## src/rtl/oam_dma_controller_if.sv

```systemverilog
// Bus bundle between the CPU core, the sprite-DMA sequencer and the system bus.
// The slave modport is the DMA block; the master modport is the CPU/memory side.
interface oam_dma_controller_if;
    logic [15:0] cpu_addr;
    logic [7:0]  cpu_data_out;
    logic        cpu_r_nw;
    logic [7:0]  bus_data_in;
    logic [15:0] bus_addr;
    logic [7:0]  bus_data_out;
    logic        bus_r_nw;
    logic        cpu_halt;
    logic        dma_busy;

    modport master (
        output cpu_addr,
        output cpu_data_out,
        output cpu_r_nw,
        output bus_data_in,
        input  bus_addr,
        input  bus_data_out,
        input  bus_r_nw,
        input  cpu_halt,
        input  dma_busy
    );

    modport slave (
        input  cpu_addr,
        input  cpu_data_out,
        input  cpu_r_nw,
        input  bus_data_in,
        output bus_addr,
        output bus_data_out,
        output bus_r_nw,
        output cpu_halt,
        output dma_busy
    );
endinterface

```

## src/rtl/oam_dma_controller.sv

```systemverilog
// Sprite-DMA sequencer: a CPU write to DMA_REG halts the CPU and copies one 256-byte page
// to the OAM data port as read/write pairs; otherwise the CPU bus passes straight through.
module oam_dma_controller #(
    parameter logic [15:0] DMA_REG  = 16'h4014,
    parameter logic [15:0] OAM_PORT = 16'h2004
) (
    input logic                  clk_ph1,
    input logic                  rst,
    oam_dma_controller_if.slave  bus
);

    typedef enum logic [2:0] {
        StIdle,
        StHalt,
        StAlign,
        StRead,
        StWrite
    } state_e;

    state_e     state_q, state_d;
    logic [7:0] page_q, page_d;
    logic [7:0] idx_q, idx_d;
    logic [7:0] data_buf_q, data_buf_d;
    logic       odd_q;

    // State register
    always_ff @(posedge clk_ph1) begin
        if (!rst) begin
            state_q <= StIdle;
        end else begin
            state_q <= state_d;
        end
    end

    // Datapath registers; odd free-runs so the first read lands on a fixed bus phase
    always_ff @(posedge clk_ph1) begin
        if (!rst) begin
            page_q     <= 8'h00;
            idx_q      <= 8'h00;
            data_buf_q <= 8'h00;
            odd_q      <= 1'b0;
        end else begin
            page_q     <= page_d;
            idx_q      <= idx_d;
            data_buf_q <= data_buf_d;
            odd_q      <= ~odd_q;
        end
    end

    // Next-state and datapath update
    always_comb begin
        state_d    = state_q;
        page_d     = page_q;
        idx_d      = idx_q;
        data_buf_d = data_buf_q;
        unique case (state_q)
            StIdle: begin
                if (!bus.cpu_r_nw && (bus.cpu_addr == DMA_REG)) begin
                    page_d  = bus.cpu_data_out;
                    idx_d   = 8'h00;
                    state_d = StHalt;
                end
            end
            StHalt:  state_d = odd_q ? StAlign : StRead;
            StAlign: state_d = StRead;
            StRead: begin
                data_buf_d = bus.bus_data_in;
                state_d    = StWrite;
            end
            StWrite: begin
                idx_d   = idx_q + 8'd1;
                state_d = (idx_q == 8'hFF) ? StIdle : StRead;
            end
            default: state_d = StIdle;
        endcase
    end

    // Bus drive: passthrough in idle, forced read during the dummy cycles
    always_comb begin
        bus.bus_addr     = bus.cpu_addr;
        bus.bus_data_out = bus.cpu_data_out;
        bus.bus_r_nw     = bus.cpu_r_nw;
        unique case (state_q)
            StIdle: ;
            StHalt, StAlign: begin
                bus.bus_data_out = data_buf_q;
                bus.bus_r_nw     = 1'b1;
            end
            StRead: begin
                bus.bus_addr     = {page_q, idx_q};
                bus.bus_data_out = data_buf_q;
                bus.bus_r_nw     = 1'b1;
            end
            StWrite: begin
                bus.bus_addr     = OAM_PORT;
                bus.bus_data_out = data_buf_q;
                bus.bus_r_nw     = 1'b0;
            end
            default: ;
        endcase
    end

    assign bus.cpu_halt = (state_q != StIdle);
    assign bus.dma_busy = (state_q != StIdle);

endmodule

```

## src/flat_wrapper.sv

```systemverilog
// flat-port wrapper written by rule: the top's interface ports become plain ports
module oam_dma_controller_flat 
#(
    parameter logic [15:0] DMA_REG  = 16'h4014,
    parameter logic [15:0] OAM_PORT = 16'h2004
)
  (clk_ph1, rst, bus_cpu_addr, bus_cpu_data_out, bus_cpu_r_nw, bus_bus_data_in, bus_bus_addr, bus_bus_data_out, bus_bus_r_nw, bus_cpu_halt, bus_dma_busy);
  oam_dma_controller_if bus_i ();
  input logic clk_ph1;
  input logic rst;
  input wire logic [$bits(bus_i.cpu_addr)-1:0] bus_cpu_addr;
  input wire logic [$bits(bus_i.cpu_data_out)-1:0] bus_cpu_data_out;
  input wire logic [$bits(bus_i.cpu_r_nw)-1:0] bus_cpu_r_nw;
  input wire logic [$bits(bus_i.bus_data_in)-1:0] bus_bus_data_in;
  output wire logic [$bits(bus_i.bus_addr)-1:0] bus_bus_addr;
  output wire logic [$bits(bus_i.bus_data_out)-1:0] bus_bus_data_out;
  output wire logic [$bits(bus_i.bus_r_nw)-1:0] bus_bus_r_nw;
  output wire logic [$bits(bus_i.cpu_halt)-1:0] bus_cpu_halt;
  output wire logic [$bits(bus_i.dma_busy)-1:0] bus_dma_busy;
  assign bus_i.cpu_addr = bus_cpu_addr;
  assign bus_i.cpu_data_out = bus_cpu_data_out;
  assign bus_i.cpu_r_nw = bus_cpu_r_nw;
  assign bus_i.bus_data_in = bus_bus_data_in;
  assign bus_bus_addr = bus_i.bus_addr;
  assign bus_bus_data_out = bus_i.bus_data_out;
  assign bus_bus_r_nw = bus_i.bus_r_nw;
  assign bus_cpu_halt = bus_i.cpu_halt;
  assign bus_dma_busy = bus_i.dma_busy;
  oam_dma_controller #(.DMA_REG(DMA_REG), .OAM_PORT(OAM_PORT)) u_core (.clk_ph1(clk_ph1), .rst(rst), .bus(bus_i));
endmodule
```

## config.mk

```make
export PLATFORM = asap7
export DESIGN_NAME = oam_dma_controller_flat
export DESIGN_NICKNAME = d
export VERILOG_FILES = /design/src/rtl/oam_dma_controller_if.sv /design/src/rtl/oam_dma_controller.sv /design/src/flat_wrapper.sv
export SDC_FILE = /design/constraint.sdc
export NUM_CORES = 1
export LEC_CHECK = 0
export BUFFER_PORTS_ARGS = -buffer_cell BUFx2_ASAP7_75t_R
export CAP_MARGIN = 10
export CORE_MARGIN = 1
export CORE_UTILIZATION = 30
export CORNER = WC
export CTS_CLUSTER_DIAMETER = 40
export DETAILED_ROUTE_END_ITERATION = 6
export GPL_TIMING_DRIVEN = 0
export PLACE_DENSITY = 0.56
export SLEW_MARGIN = 20
export SYNTH_ARGS = -nofsm -noshare
export SYNTH_HDL_FRONTEND = slang
export SYNTH_SLANG_ARGS = --single-unit
```

## constraint.sdc

```tcl
# times in ps, capacitances in fF
create_clock -name clk_ph1 -period 520 [get_ports clk_ph1]
set_clock_uncertainty 15 [all_clocks]
set_input_delay 52 -clock clk_ph1 [delete_from_list [all_inputs] [get_ports clk_ph1]]
set_output_delay 52 -clock clk_ph1 [all_outputs]
set_load 10 [all_outputs]
```

# ---- After elaboration in Yosys (flattened, before gate mapping)
# Cells that the tools add are included.
dict set report totals {
  regBits 28
  in_bits 35
  out_inout_bits 27
  word_cells 32
}
dict set report op_classes {
  add_sub_neg 1
  n_eq_ne 7
  muxes 9
  bitwise_logic 1
  reduce_logical 9
}
# cell count
set op_table {}
lappend op_table {{$pmux W16 S2} 1}
lappend op_table {{$eq A16 B15 Y1 const B} 1}
lappend op_table {{$mux W8} 2}
lappend op_table {{$pmux W8 S2} 1}
lappend op_table {{$pmux W3 S5} 1}
lappend op_table {{$add A8 B1 Y8 const B} 1}
lappend op_table {{$eq A8 B8 Y1 const B} 1}
lappend op_table {{$eq A3 B2 Y1 const B} 2}
lappend op_table {{$reduce_and A2 Y1} 2}
lappend op_table {{$reduce_or A4 Y1} 1}
lappend op_table {{$eq A3 B1 Y1 const B} 1}
lappend op_table {{$eq A3 B3 Y1 const B} 1}
lappend op_table {{$logic_not A3 Y1} 1}
lappend op_table {{$mux W3} 1}
lappend op_table {{$reduce_bool A3 Y1} 1}
lappend op_table {{$reduce_or A3 Y1} 1}
lappend op_table {{$mux W2} 1}
lappend op_table {{$ne A2 B1 Y1 const B} 1}
lappend op_table {{$pmux W1 S2} 1}
lappend op_table {{$reduce_bool A2 Y1} 1}
lappend op_table {{$logic_and A1 B1 Y1} 1}
lappend op_table {{$logic_not A1 Y1} 1}
lappend op_table {{$mux W1} 1}
lappend op_table {{$not A1 Y1} 1}

# ---- Logic depth before layout (Yosys ltp)
# Gate-level depths: netlist of run 1.
dict set report logic_depth {
  depth_word 4
  mapped_depth 8
  mapped_depth_nobuf 5
}

# ---- Worst setup path before layout of run 1
# No wires, ideal clock.
dict set report synth_path {
  path_kind {reg2reg}
  from {register u_core.state_q[1]}
  to {register u_core.page_q[5]}
  setup_ps 27.6
  t_arrival_ps 439.5
  required_time_ps 477.4
  path_slack_ps 38.0
  path_stages_with_launch 9
  path_buffers 3
  synth_period_minus_slack_ps 482.0
  path_cell_list {DFFHQNx1 > BUFx3 > AND2x2 > NAND2x1 > OR4x2 > BUFx6f > NAND2x1 > OA211x2 > BUFx2}
}
dict set report synth_between {
  elab_chain_cells 2
}
# element line_no
set synth_lines {}
lappend synth_lines {{start, declared} oam_dma_controller.sv:20} ;# state_e state_q, state_d;
lappend synth_lines {{start signal, assigned} oam_dma_controller.sv:29} ;# state_q <= StIdle;
lappend synth_lines {{start signal, assigned} oam_dma_controller.sv:31} ;# state_q <= state_d;
lappend synth_lines {{$logic_not A3 Y1} oam_dma_controller.sv:56} ;# unique case (state_q)
lappend synth_lines {{$reduce_and A2 Y1 (no source line)} -}
lappend synth_lines {{end signal, assigned} oam_dma_controller.sv:43} ;# page_q <= page_d;
lappend synth_lines {{end, declared} oam_dma_controller.sv:21} ;# logic [7:0] page_q, page_d;
# Every way passes these cells.
# A chain may end at the register's enable or synchronous reset.

# ---- Final worst setup path of run 1
dict set report layout_path {
  from {register u_core.state_q[1]}
  to {output port bus_bus_data_out[6]}
}
dict set report layout_between {
  elab_chain_cells 3
  word_cells_on_any_way 6
  cone_classes {eq/ne: 4; mux: 1; reduce/logical: 1}
}
# element line_no
set layout_lines {}
lappend layout_lines {{$eq A3 B1 Y1, or another cell as far along} oam_dma_controller.sv:83} ;# unique case (state_q)
lappend layout_lines {{$reduce_or A4 Y1 (no source line) *} -}
lappend layout_lines {{$mux W8 *} oam_dma_controller.sv:83}
lappend layout_lines {{end, declared} flat_wrapper.sv:16} ;# output wire logic [$bits(bus_i.bus_data_out)-1:0] bus_bus_data_out;
# Mark *: on every way between the ends. The rest lies on a longest branch, timed or not.

==> summary.txt, run 1 <==
Status: completed
NetSw: 29.05 uW
Final hold vios: 0
Syn_nets: 241
Yosys reg bits: 28
GPL Wtd Cong: 0.5461
CP Class: flop to output pin
IO Port Bufs: 60
Die height: 11.10 um
CTS max path bufs: 2
Largest net degree at the start of global routing: 17
Final Critical Period: 505.1 ps
CTS Buf Count: 3
Wire length on M3: 268 um
Antenna Nets Post-Route: 0
Drt first pass iters: 3
Switching share of power: 30.93%
Die ar.: 123.1 um2
Final WL: 606 um
Register area share after synthesis: 32.88%
DP HPWL: 481.1 um
Final setup margin: 14.94 ps
Sequential power share: 53.4%
Endpoint kind of the worst setup timing path: output pin
Critical-path top delay cell: DFFHQNx1
Number of global-route vias before repair: 2009
H-tree levels: 1
Area Growth Syn to Fin: 35.35%
Startpoint Class: flop
Area leader, netlist: DFFHQNx1
CP max FO: 6
Setup WS pre-CTS: 28.53 ps
Wl on M2: 262 um
Worst flop-to-flop path startpoint: u_core.state_q[1]
DR WL/cell: 1.777 um
Max-slew headroom: 64.14%
Worst skew pair latency: 79 ps
Vias per inst: 6.243
Ratio of total power to cell area: 2795 nW/um2
# diodes: 0
Initial DRC count: 29
Min-delay src: rst
Syn Std Cell Area: 24.83 um2
Layout net count: 311
Drt drc: 0
CTS root buffer: BUFx2
Share of layout cells above drive strength 1: 54.91%
Compound-gate portion of the synthesized area: 28.66%
Worst vdd ir: 842.7 uV
Fmax: 1980 MHz
M3 GRT Util: 11.25%
Crit path cell chain: BUFx3 > AND2x4 > XNOR2x2 > BUFx6f > NAND2x1 > OA21x2 > BUFx4f
Die width: 11.10 um
YS warnings: 1
Rows: 33
Grt M2 use: 14.09%
Setup_tns: 0 ps
Max-Cap Viols: 0
Combinational Power Share: 24.1%
WHS: 10.18 ps
Combinational family with the most area after synthesis: compound AO/OA/AOI/OAI gates
Worst-path clk slew: 78 ps
Post-synth top area share: 32.88%
Slowest Stage Delay on Critical Path: 90 ps
Hold path depth: 3
Number of clock sinks: 28
Via count: 2129
GRT overflow: 0
GRT Max-Usage Layer: M2
Num ports: 62
Slew @ Worst Pin: 114.7 ps
WHS Endpoint: u_core.idx_q[6]
Global-route wire length before repair: 943 um
TritonCTS clock tree: built
Cell variety after synth: 26
Critical path arrival: 438 ps
Post-synthesis adder-cell area fraction: 0.5285%
M4 Use GR: 1.610%
RR Endpoint: u_core.page_q[5]
GR Util All Layers: 5.996%
Worst reg-to-reg path cell count: 9
Fin crit share: 97.13%
Mean Syn Cell Area: 0.1205 um2
Fin. max-slew vios: 0
RSZ-0062 raised after global routing: no
Initial core utilization: 30.90%
CORE AREA: 80.35 um2
HP Class: input port to flop
Int Pwr: 64.39 uW
Simple-gate share of the synthesized area: 24.31%
XOR/XNOR Fraction of Synth Area: 0.6459%
Final setup vio count: 0
M4 Wirelength: 49 um
Clock power share: 22.5%
Top post-synthesis cells by area: DFFHQNx1 33%, NAND2x1 10%, OA211x2 9.4%, AO22x1 7.9%, BUFx2 7.6%
Leak pwr: 478.5 nW
Final Util: 41.83%
WP data required: 453 ps
R2R setup slack: 54 ps
Cells after synthesis: 206
worst max path at each step:
stage	startpoint	end	slack, ps	cells past startpoint
after floorplan	u_core.state_q[1]	u_core.page_q[5]	38	8
after global placement	u_core.state_q[2]	bus_bus_addr[11]	31	7
after detailed placement	u_core.state_q[2]	bus_bus_addr[11]	29	7
after CTS	u_core.state_q[0]	bus_bus_data_out[0]	2	7
after global routing	u_core.state_q[1]	bus_bus_data_out[1]	0.3	7
final	u_core.state_q[1]	bus_bus_data_out[6]	15	7
per-layer routing:
metal / up-vias / part of all wire [%]
M7: - / 0
M3: 119 / 44
M4: 29 / 8.1
M2: 1138 / 43
M1: 843 / -
M5: 0 / 4.5
M6: 0 / 0
cells in the mapped netlist:
library cell and instances:
NAND2x1 29, DFFHQNx1 28, BUFx2 26, INVx1 21
OA211x2 20, OA21x2 17, AO22x1 15, OR3x1 8
AND2x2 6, AND4x1 5, OR4x1 4, AND3x1 3
AO21x1 3, BUFx3 3, OR2x2 3, AOI21x1 2
AOI22x1 2, NAND3x1 2, OR5x1 2, AOI211x1 1
BUFx6f 1, MAJx2 1, NOR3x1 1, OAI21x1 1
OR4x2 1, XNOR2x2 1
area by class of cell:
type	count	area, um2
fillers	449	46.74
multi-input cells	127	13.75
flip-flops and latches	28	8.165
repair buffers	66	6.109
plain buffers	29	2.435
well taps	66	1.925
inverters	21	0.9331
clock buffers	3	0.2187
clock inverters	1	0.07290
repair_timing:
| item | in CTS | in global routing |
|---|---|---|
| setup buffers | 4 | 2 |
| setup endpoints to repair | 24 | 19 |
| pin swaps | 1 | 2 |
| gates resized for setup | 51 | 14 |
| hold buffers | 0 | 0 |
sequential cells by signal (all words and copies together) (netlist names):
| register | cells |
|---|---|
| u_core.page_q | 8 |
| u_core.odd_q | 1 |
| u_core.idx_q | 8 |
| u_core.state_q | 3 |
| u_core.data_buf_q | 8 |
per-stage QoR:
step	std cells	area [um2]	power (mW)
finish	341	33.61	0.09392
global route	341	33.61	0.09691
global placement	332	31.13	0.07249
detailed placement	332	31.13	0.07245
floorplan	206	24.83	0.06541
CTS	340	33.02	0.09434
cells by family after synthesis:
group,count (synthesis)
AO/OA/AOI/OAI,61
XOR/XNOR,1
adder cells (fa/ha/maj),1
buffers and inverters,51
flip-flops,28
AND/OR/NAND/NOR,64
power by group through the flow:
stage | registers [mW] | logic [mW] | clock network, mW
final | 0.0501 | 0.0227 | 0.0211
after global routing | 0.0502 | 0.0234 | 0.0233
after CTS | 0.0502 | 0.0223 | 0.0218
after detailed placement | 0.0522 | 0.0203 | 0
after global placement | 0.0522 | 0.0203 | 0
after floorplan | 0.0522 | 0.0132 | 0
placed cells by master (no fill, tap or decap), drive strengths merged:
cell and count:
OR2 3, NAND3 2, NAND2 29, AOI22 2, AOI211 1, AO21 3, OR5 2, AOI21 2
AO22 15, BUF 98, OR3 8, MAJ 1, INV 22, OA21 17, AND2 6, AND3 3
NOR3 1, OR4 5, XNOR2 1, OAI21 1, OA211 20, AND4 5, DFFHQN 28
worst max-delay path, delay by kind of cell (launching register included):
family	cells	cell delay (ps)
buf+inv	3	111
flops	1	90
xor+xnor	1	64
simple gates	2	55
compound gates	1	36
Note: power is estimated with default switching activity, not from simulation.
==> run 2: changes to the inputs <==
==> constraint.sdc (replaced) <==
# times in ps, capacitances in fF
create_clock -name clk_ph1 -period 485 [get_ports clk_ph1]
set_clock_uncertainty 15 [all_clocks]
set_input_delay 48.5 -clock clk_ph1 [delete_from_list [all_inputs] [get_ports clk_ph1]]
set_output_delay 48.5 -clock clk_ph1 [all_outputs]
set_load 10 [all_outputs]
==> run 2 against run 1 <==
  * The run now ends with setup timing unresolved
  * Worst hold slack got worse by 3.9 ps
  * Core utilization is 1.2 points higher
  * Via count rose by 0.33%
  * Worst setup slack worse by 26 ps
  * Total power increased by 8.7%
  * Sequential power grew 7.4%
  * Sequential cell count is the same
  * First-iteration DRC count down 6.9%
  * Global-route usage grew 0.19 points
  * Combinational power is 11% higher
  * Largest cell class unchanged
  * Highest routed layer unchanged
==> summary.txt, run 2 (synthesized netlist as in run 1, its figures left out) <==
Status: finished with violations
Failing checks: setup timing
Min-delay src: rst
Hold path depth: 3
CP Depth: 7
H-tree levels: 1
Most frequent cells in the layout: 74 x BUFx2, 28 x DFFHQNx1, 25 x BUFx6f, 25 x NAND2x1, 20 x OA211x2
CTS Buf Count: 3
Ratio of total power to cell area: 2954 nW/um2
RR Endpoint: u_core.page_q[5]
DP HPWL: 481.1 um
DR WL/cell: 1.789 um
Number of clock sinks: 28
Critical path arrival: 432 ps
Antenna Nets Post-Route: 0
Die height: 11.10 um
Leak pwr: 505.7 nW
WHS Endpoint: u_core.idx_q[6]
IO Port Bufs: 60
Cts hold-fix bufs: 0
Worst-path clk slew: 80 ps
Via count: 2136
Area Growth Syn to Fin: 39.16%
Fin. max-slew vios: 0
Final Critical Period: 495.6 ps
Worst skew pair latency: 80 ps
Final WL: 619 um
Delay-heaviest family, CP: buffers and inverters
CORE AREA: 80.35 um2
Critical-path top delay cell: DFFHQNx1
Worst flop-to-flop path startpoint: u_core.state_q[1]
Die width: 11.10 um
Global-route wire length before repair: 975 um
NetSw: 31.72 uW
Clock power share: 22.6%
Max-Cap Viols: 0
WP data required: 422 ps
Int Pwr: 69.86 uW
Endpoint kind of the worst setup timing path: output pin
Initial core utilization: 30.90%
Commonest non-fill, non-tap cell in the layout: BUFx2
RSZ-0062 raised after global routing: yes
Fin crit share: 102.2%
CTS root buffer: BUFx2
Worst vdd ir: 990.3 uV
Drt drc: 0
FILL cells: 462
Setup WS pre-CTS: -2.970 ps
Startpoint Class: flop
CP dominant cell by count: BUFx6f
GRT overflow: 0
Switching share of power: 31.07%
Layout net count: 316
Num ports: 62
Final setup vio count: 8
Vias per inst: 6.173
Slew @ Worst Pin: 87.62 ps
HP Class: input port to flop
Slowest Stage Delay on Critical Path: 91 ps
Crit. Startpoint: u_core.state_q[1]
GPL Wtd Cong: 0.5461
Drt first pass iters: 3
Number of global-route vias before repair: 2058
Placed insts: 332
Worst reg-to-reg path cell count: 9
Sequential power share: 52.7%
CP Class: flop to output pin
Setup_tns: -69.87 ps
CTS max path bufs: 2
Fmax: 2018 MHz
# diodes: 0
Largest net degree at the start of global routing: 17
Max-slew headroom: 72.62%
WP buf/inv: 3
Combinational Power Share: 24.8%
Crit path cell chain: BUFx3 > AND2x4 > XNOR2x2 > BUFx6f > NAND2x1 > OA21x2 > BUFx6f
Register area: 8.165 um2
R2R setup slack: 20 ps
Biggest regs: u_core.data_buf_q x8, u_core.idx_q x8, u_core.page_q x8
Die ar.: 123.1 um2
Multi-input logic area: 14.06 um2
Rows: 33
TritonCTS clock tree: built
Final non-filler cell total: 346
CP max FO: 10
GR Util All Layers: 6.186%
Share of layout cells above drive strength 1: 60.36%
Initial DRC count: 27
Final setup margin: -10.60 ps
Final hold vios: 0
run 2: cell type report:
cell class,count,area share [%]
multi-input combinational,127,40.68
inverter,21,2.743
sequential,28,23.63
clock buffer,3,0.6329
tap,66,5.570
timing repair buffer,71,19.62
buffer,29,6.920
clock inverter,1,0.2110
run 2: routing by layer:
layer | wire (um) | vias up | global-route usage [%] | part of all wire, %
M6 | 0 | 0 | 0 | 0
M1 | - | 853 | - | -
M7 | 0 | - | 0 | 0
M4 | 48 | 29 | 1.741 | 7.8
M5 | 26 | 0 | 2.321 | 4.2
M2 | 265 | 1139 | 14.42 | 43
M3 | 278 | 115 | 11.70 | 45
run 2: worst min-delay path: stages:
cell and delay [ps]:
BUFx2 37, AND4x1 29, OA21x2 23
run 2: metrics by stage:
stage               power [mW]  hold WS (ps)  util (%)  area (um2)
floorplan              0.07010         73.54         -       24.83
global placement       0.07769         76.55     38.74       31.13
detailed placement     0.07765         76.10     38.74       31.13
CTS                     0.1026         4.667     42.64       34.26
global route            0.1050         4.524     43.00       34.55
finish                  0.1021         6.248     43.00       34.55
run 2: power groups by stage:
| stage | registers (mW) | logic, mW | clock network, mW |
|---|---|---|---|
| 3_5_place_dp | 0.0560 | 0.0217 | 0 |
| 5_1_grt | 0.0539 | 0.0260 | 0.0251 |
| 4_1_cts | 0.0538 | 0.0254 | 0.0234 |
| 3_3_place_gp | 0.0560 | 0.0217 | 0 |
| 6_report | 0.0538 | 0.0253 | 0.0231 |
| 2_1_floorplan | 0.0559 | 0.0142 | 0 |
run 2: what timing repair did:
action | in CTS | in global routing
gates cloned | 1 | 0
pin swaps | 12 | 3
setup endpoints to repair | 24 | 26
resized for setup | 86 | 5
setup buffers | 7 | 3
run 2: worst max path at each step:
stage                          end
2_1_floorplan     u_core.page_q[5]
3_3_place_gp      bus_bus_addr[11]
3_5_place_dp      bus_bus_addr[11]
4_1_cts        bus_bus_data_out[2]
5_1_grt        bus_bus_data_out[2]
6_report       bus_bus_data_out[2]
==> run 3: changes to the inputs <==
--- a/config.mk
+++ b/config.mk
@@ -5,6 +5,7 @@
 export SDC_FILE = /design/constraint.sdc
 export NUM_CORES = 1
 export LEC_CHECK = 0
+export ABC_AREA = 1
 export BUFFER_PORTS_ARGS = -buffer_cell BUFx2_ASAP7_75t_R
 export CAP_MARGIN = 10
 export CORE_MARGIN = 1
@@ -13,7 +14,7 @@
 export CTS_CLUSTER_DIAMETER = 40
 export DETAILED_ROUTE_END_ITERATION = 6
 export GPL_TIMING_DRIVEN = 0
-export PLACE_DENSITY = 0.56
+export PLACE_DENSITY = 0.55
 export SLEW_MARGIN = 20
 export SYNTH_ARGS = -nofsm -noshare
 export SYNTH_HDL_FRONTEND = slang
==> run 3 against run 2 <==
  * The run still ends with setup timing unresolved
  * Register-to-register slack improved by 19 ps
  * Critical path type unchanged
  * Sequential share of layout area decreased by 2.2 points
  * First-iteration DRC count increased by 100%
==> summary.txt, run 3 <==
Drt drc: 0
Ratio of total power to cell area: 2804 nW/um2
CTS max path bufs: 2
Initial core utilization: 31.06%
Worst skew pair latency: 78 ps
# diodes: 0
HP Class: input port to flop
Critical path arrival: 440 ps
Startpoint Class: flop
Final setup margin: -18.42 ps
YS warnings: 1
WP data required: 422 ps
Final Power: 107.0 uW
Slew @ Worst Pin: 164.6 ps
Max-slew headroom: 48.58%
Layout net count: 353
Yosys reg bits: 28
Top post-synthesis cells by area: DFFHQNx1 29%, NOR2x1 10%, BUFx2 7.5%, OAI21x1 7.0%, AO32x1 5.8%
Final Util: 41.79%
Worst-path clk slew: 75 ps
Most frequent cells in the layout: 64 x BUFx2, 31 x NOR2x1, 29 x BUFx6f
Via count: 2322
Final hold vios: 0
Final Critical Period: 503.4 ps
Mean Syn Cell Area: 0.1158 um2
Share of layout cells above drive strength 1: 45.74%
Die height: 11.72 um
CTS Buf Count: 3
Fin crit share: 103.8%
Syn_nets: 280
WHS: 6.903 ps
Fin. max-slew vios: 0
Rows: 35
Antenna Nets Post-Route: 0
Register area share after synthesis: 28.78%
R2R setup slack: 39 ps
CORE AREA: 91.34 um2
Die ar.: 137.5 um2
Endpoint kind of the worst setup timing path: output pin
Global-route wire length before repair: 1.101 mm
FILL cells: 500
Biggest regs: u_core.data_buf_q x8, u_core.idx_q x8, u_core.page_q x8
Drt first pass iters: 3
Largest net degree at the start of global routing: 16
Leak pwr: 524.3 nW
Most used DFF post-synth: DFFHQNx1
TritonCTS clock tree: built
Post-synth top area share: 28.78%
DR WL/cell: 1.749 um
Cell variety after synth: 25
Number of clock sinks: 28
Cells after synthesis: 245
GPL Wtd Cong: 0.5489
Worst vdd ir: 1053 uV
Post-synth ARST share: 0%
IO Port Bufs: 61
Final setup vio count: 25
Final WL: 677 um
Failing checks: setup timing
Commonest non-fill, non-tap cell in the layout: BUFx2
Syn Std Cell Area: 28.37 um2
Commonest cells in the netlist: 34 x NOR2x1, 29 x BUFx2, 28 x DFFHQNx1, 28 x INVx1, 17 x OAI21x1
Max-Cap Viols: 0
DP HPWL: 527.7 um
H-tree levels: 1
Num ports: 62
GR Util All Layers: 6.246%
RSZ-0062 raised after global routing: yes
Initial DRC count: 54
Area leader, netlist: DFFHQNx1
Most common cell in the netlist: NOR2x1
Die width: 11.72 um
Number of global-route vias before repair: 2326
Area Growth Syn to Fin: 34.53%
CP Class: flop to output pin
GRT overflow: 0
Fmax: 1986 MHz
Setup_tns: -202.5 ps
Vias per inst: 6.000
Status: finished with violations
CTS root buffer: BUFx2
CP max FO: 5
[run 3: changes by cell type in the layout (fill, tap and decap cells not counted), sizes merged, moves of 10 or more]
cell / previous run / this run
AO21: 3 / 13
OAI21: 1 / 17
NOR2: 0 / 37
NAND2: 29 / 16
AO22: 15 / 0
OA21: 17 / 4
OA211: 20 / 9
AO32: 0 / 14
[run 3: cells by family after synthesis]
family                    share of synthesized area, %
DFF                                              28.78
AOI/OAI and AO/OA                                26.52
xor gates and xnor gates                         2.261
buffers and inverters                            14.34
and+or+nand+nor                                  28.11
[run 3: final timing paths]
path / from / endpoint / depth (start not counted)
hold / removal: bus_cpu_data_out[0] / u_core.page_q[0] / 4
setup / recovery: u_core.state_q[0] / bus_bus_addr[2] / 6
setup reg to reg: u_core.state_q[0] / u_core.idx_q[0] / 8
hold reg to reg: u_core.odd_q / u_core.odd_q / 1
[run 3: where the power goes]
part           switching (mW)  total (mW)  leakage (nW)  internal (mW)
combinational          0.0171      0.0294           449         0.0119
clock                  0.0159      0.0239          4.71        0.00795
sequential          0.0000649      0.0537          70.5         0.0536
total                  0.0331       0.107           524         0.0734
[run 3: layout make-up]
type / count / area, um2 / area share [%]
Buffer: 19 / 1.808 / 4.736
Clock buffer: 4 / 0.3353 / 0.8785
Inverter: 30 / 1.414 / 3.705
Multi-Input combinational cell: 154 / 16.32 / 42.74
Sequential cell: 28 / 8.165 / 21.39
Tap cell: 70 / 2.041 / 5.348
Timing Repair Buffer: 82 / 8.092 / 21.20
[run 3: through the flow]
stage | setup WS (ps) | area (um2) | std cells
after floorplan | 41.08 | 28.37 | 245
after CTS | -20.29 | 37.92 | 386
after global routing | -33.27 | 38.17 | 387
final | -18.42 | 38.17 | 387
after global placement | -9.353 | 34.86 | 376
after detailed placement | -12.12 | 34.86 | 376
[run 3: layer usage]
layer  wire, um  GRT usage [%]
M2          273          14.13
M3          326          12.37
M4           41          1.411
M5           35          2.465
M6            0              0
M7            0              0
[run 3: timing repair]
action,CTS,global route
hold buffers,8,0
pin swaps,5,0
resized for setup,91,6
setup endpoints to repair,25,27
setup buffers,10,1
cloned,2,0
endpoints found under the hold margin,8,0
[run 3: critical path, cell delays in order (launching register included)]
cell      delay (ps)
DFFHQNx1         123
NAND2x2           39
NOR2x2            36
BUFx3             45
AO21x1            36
AO21x1            38
BUFx4f            42
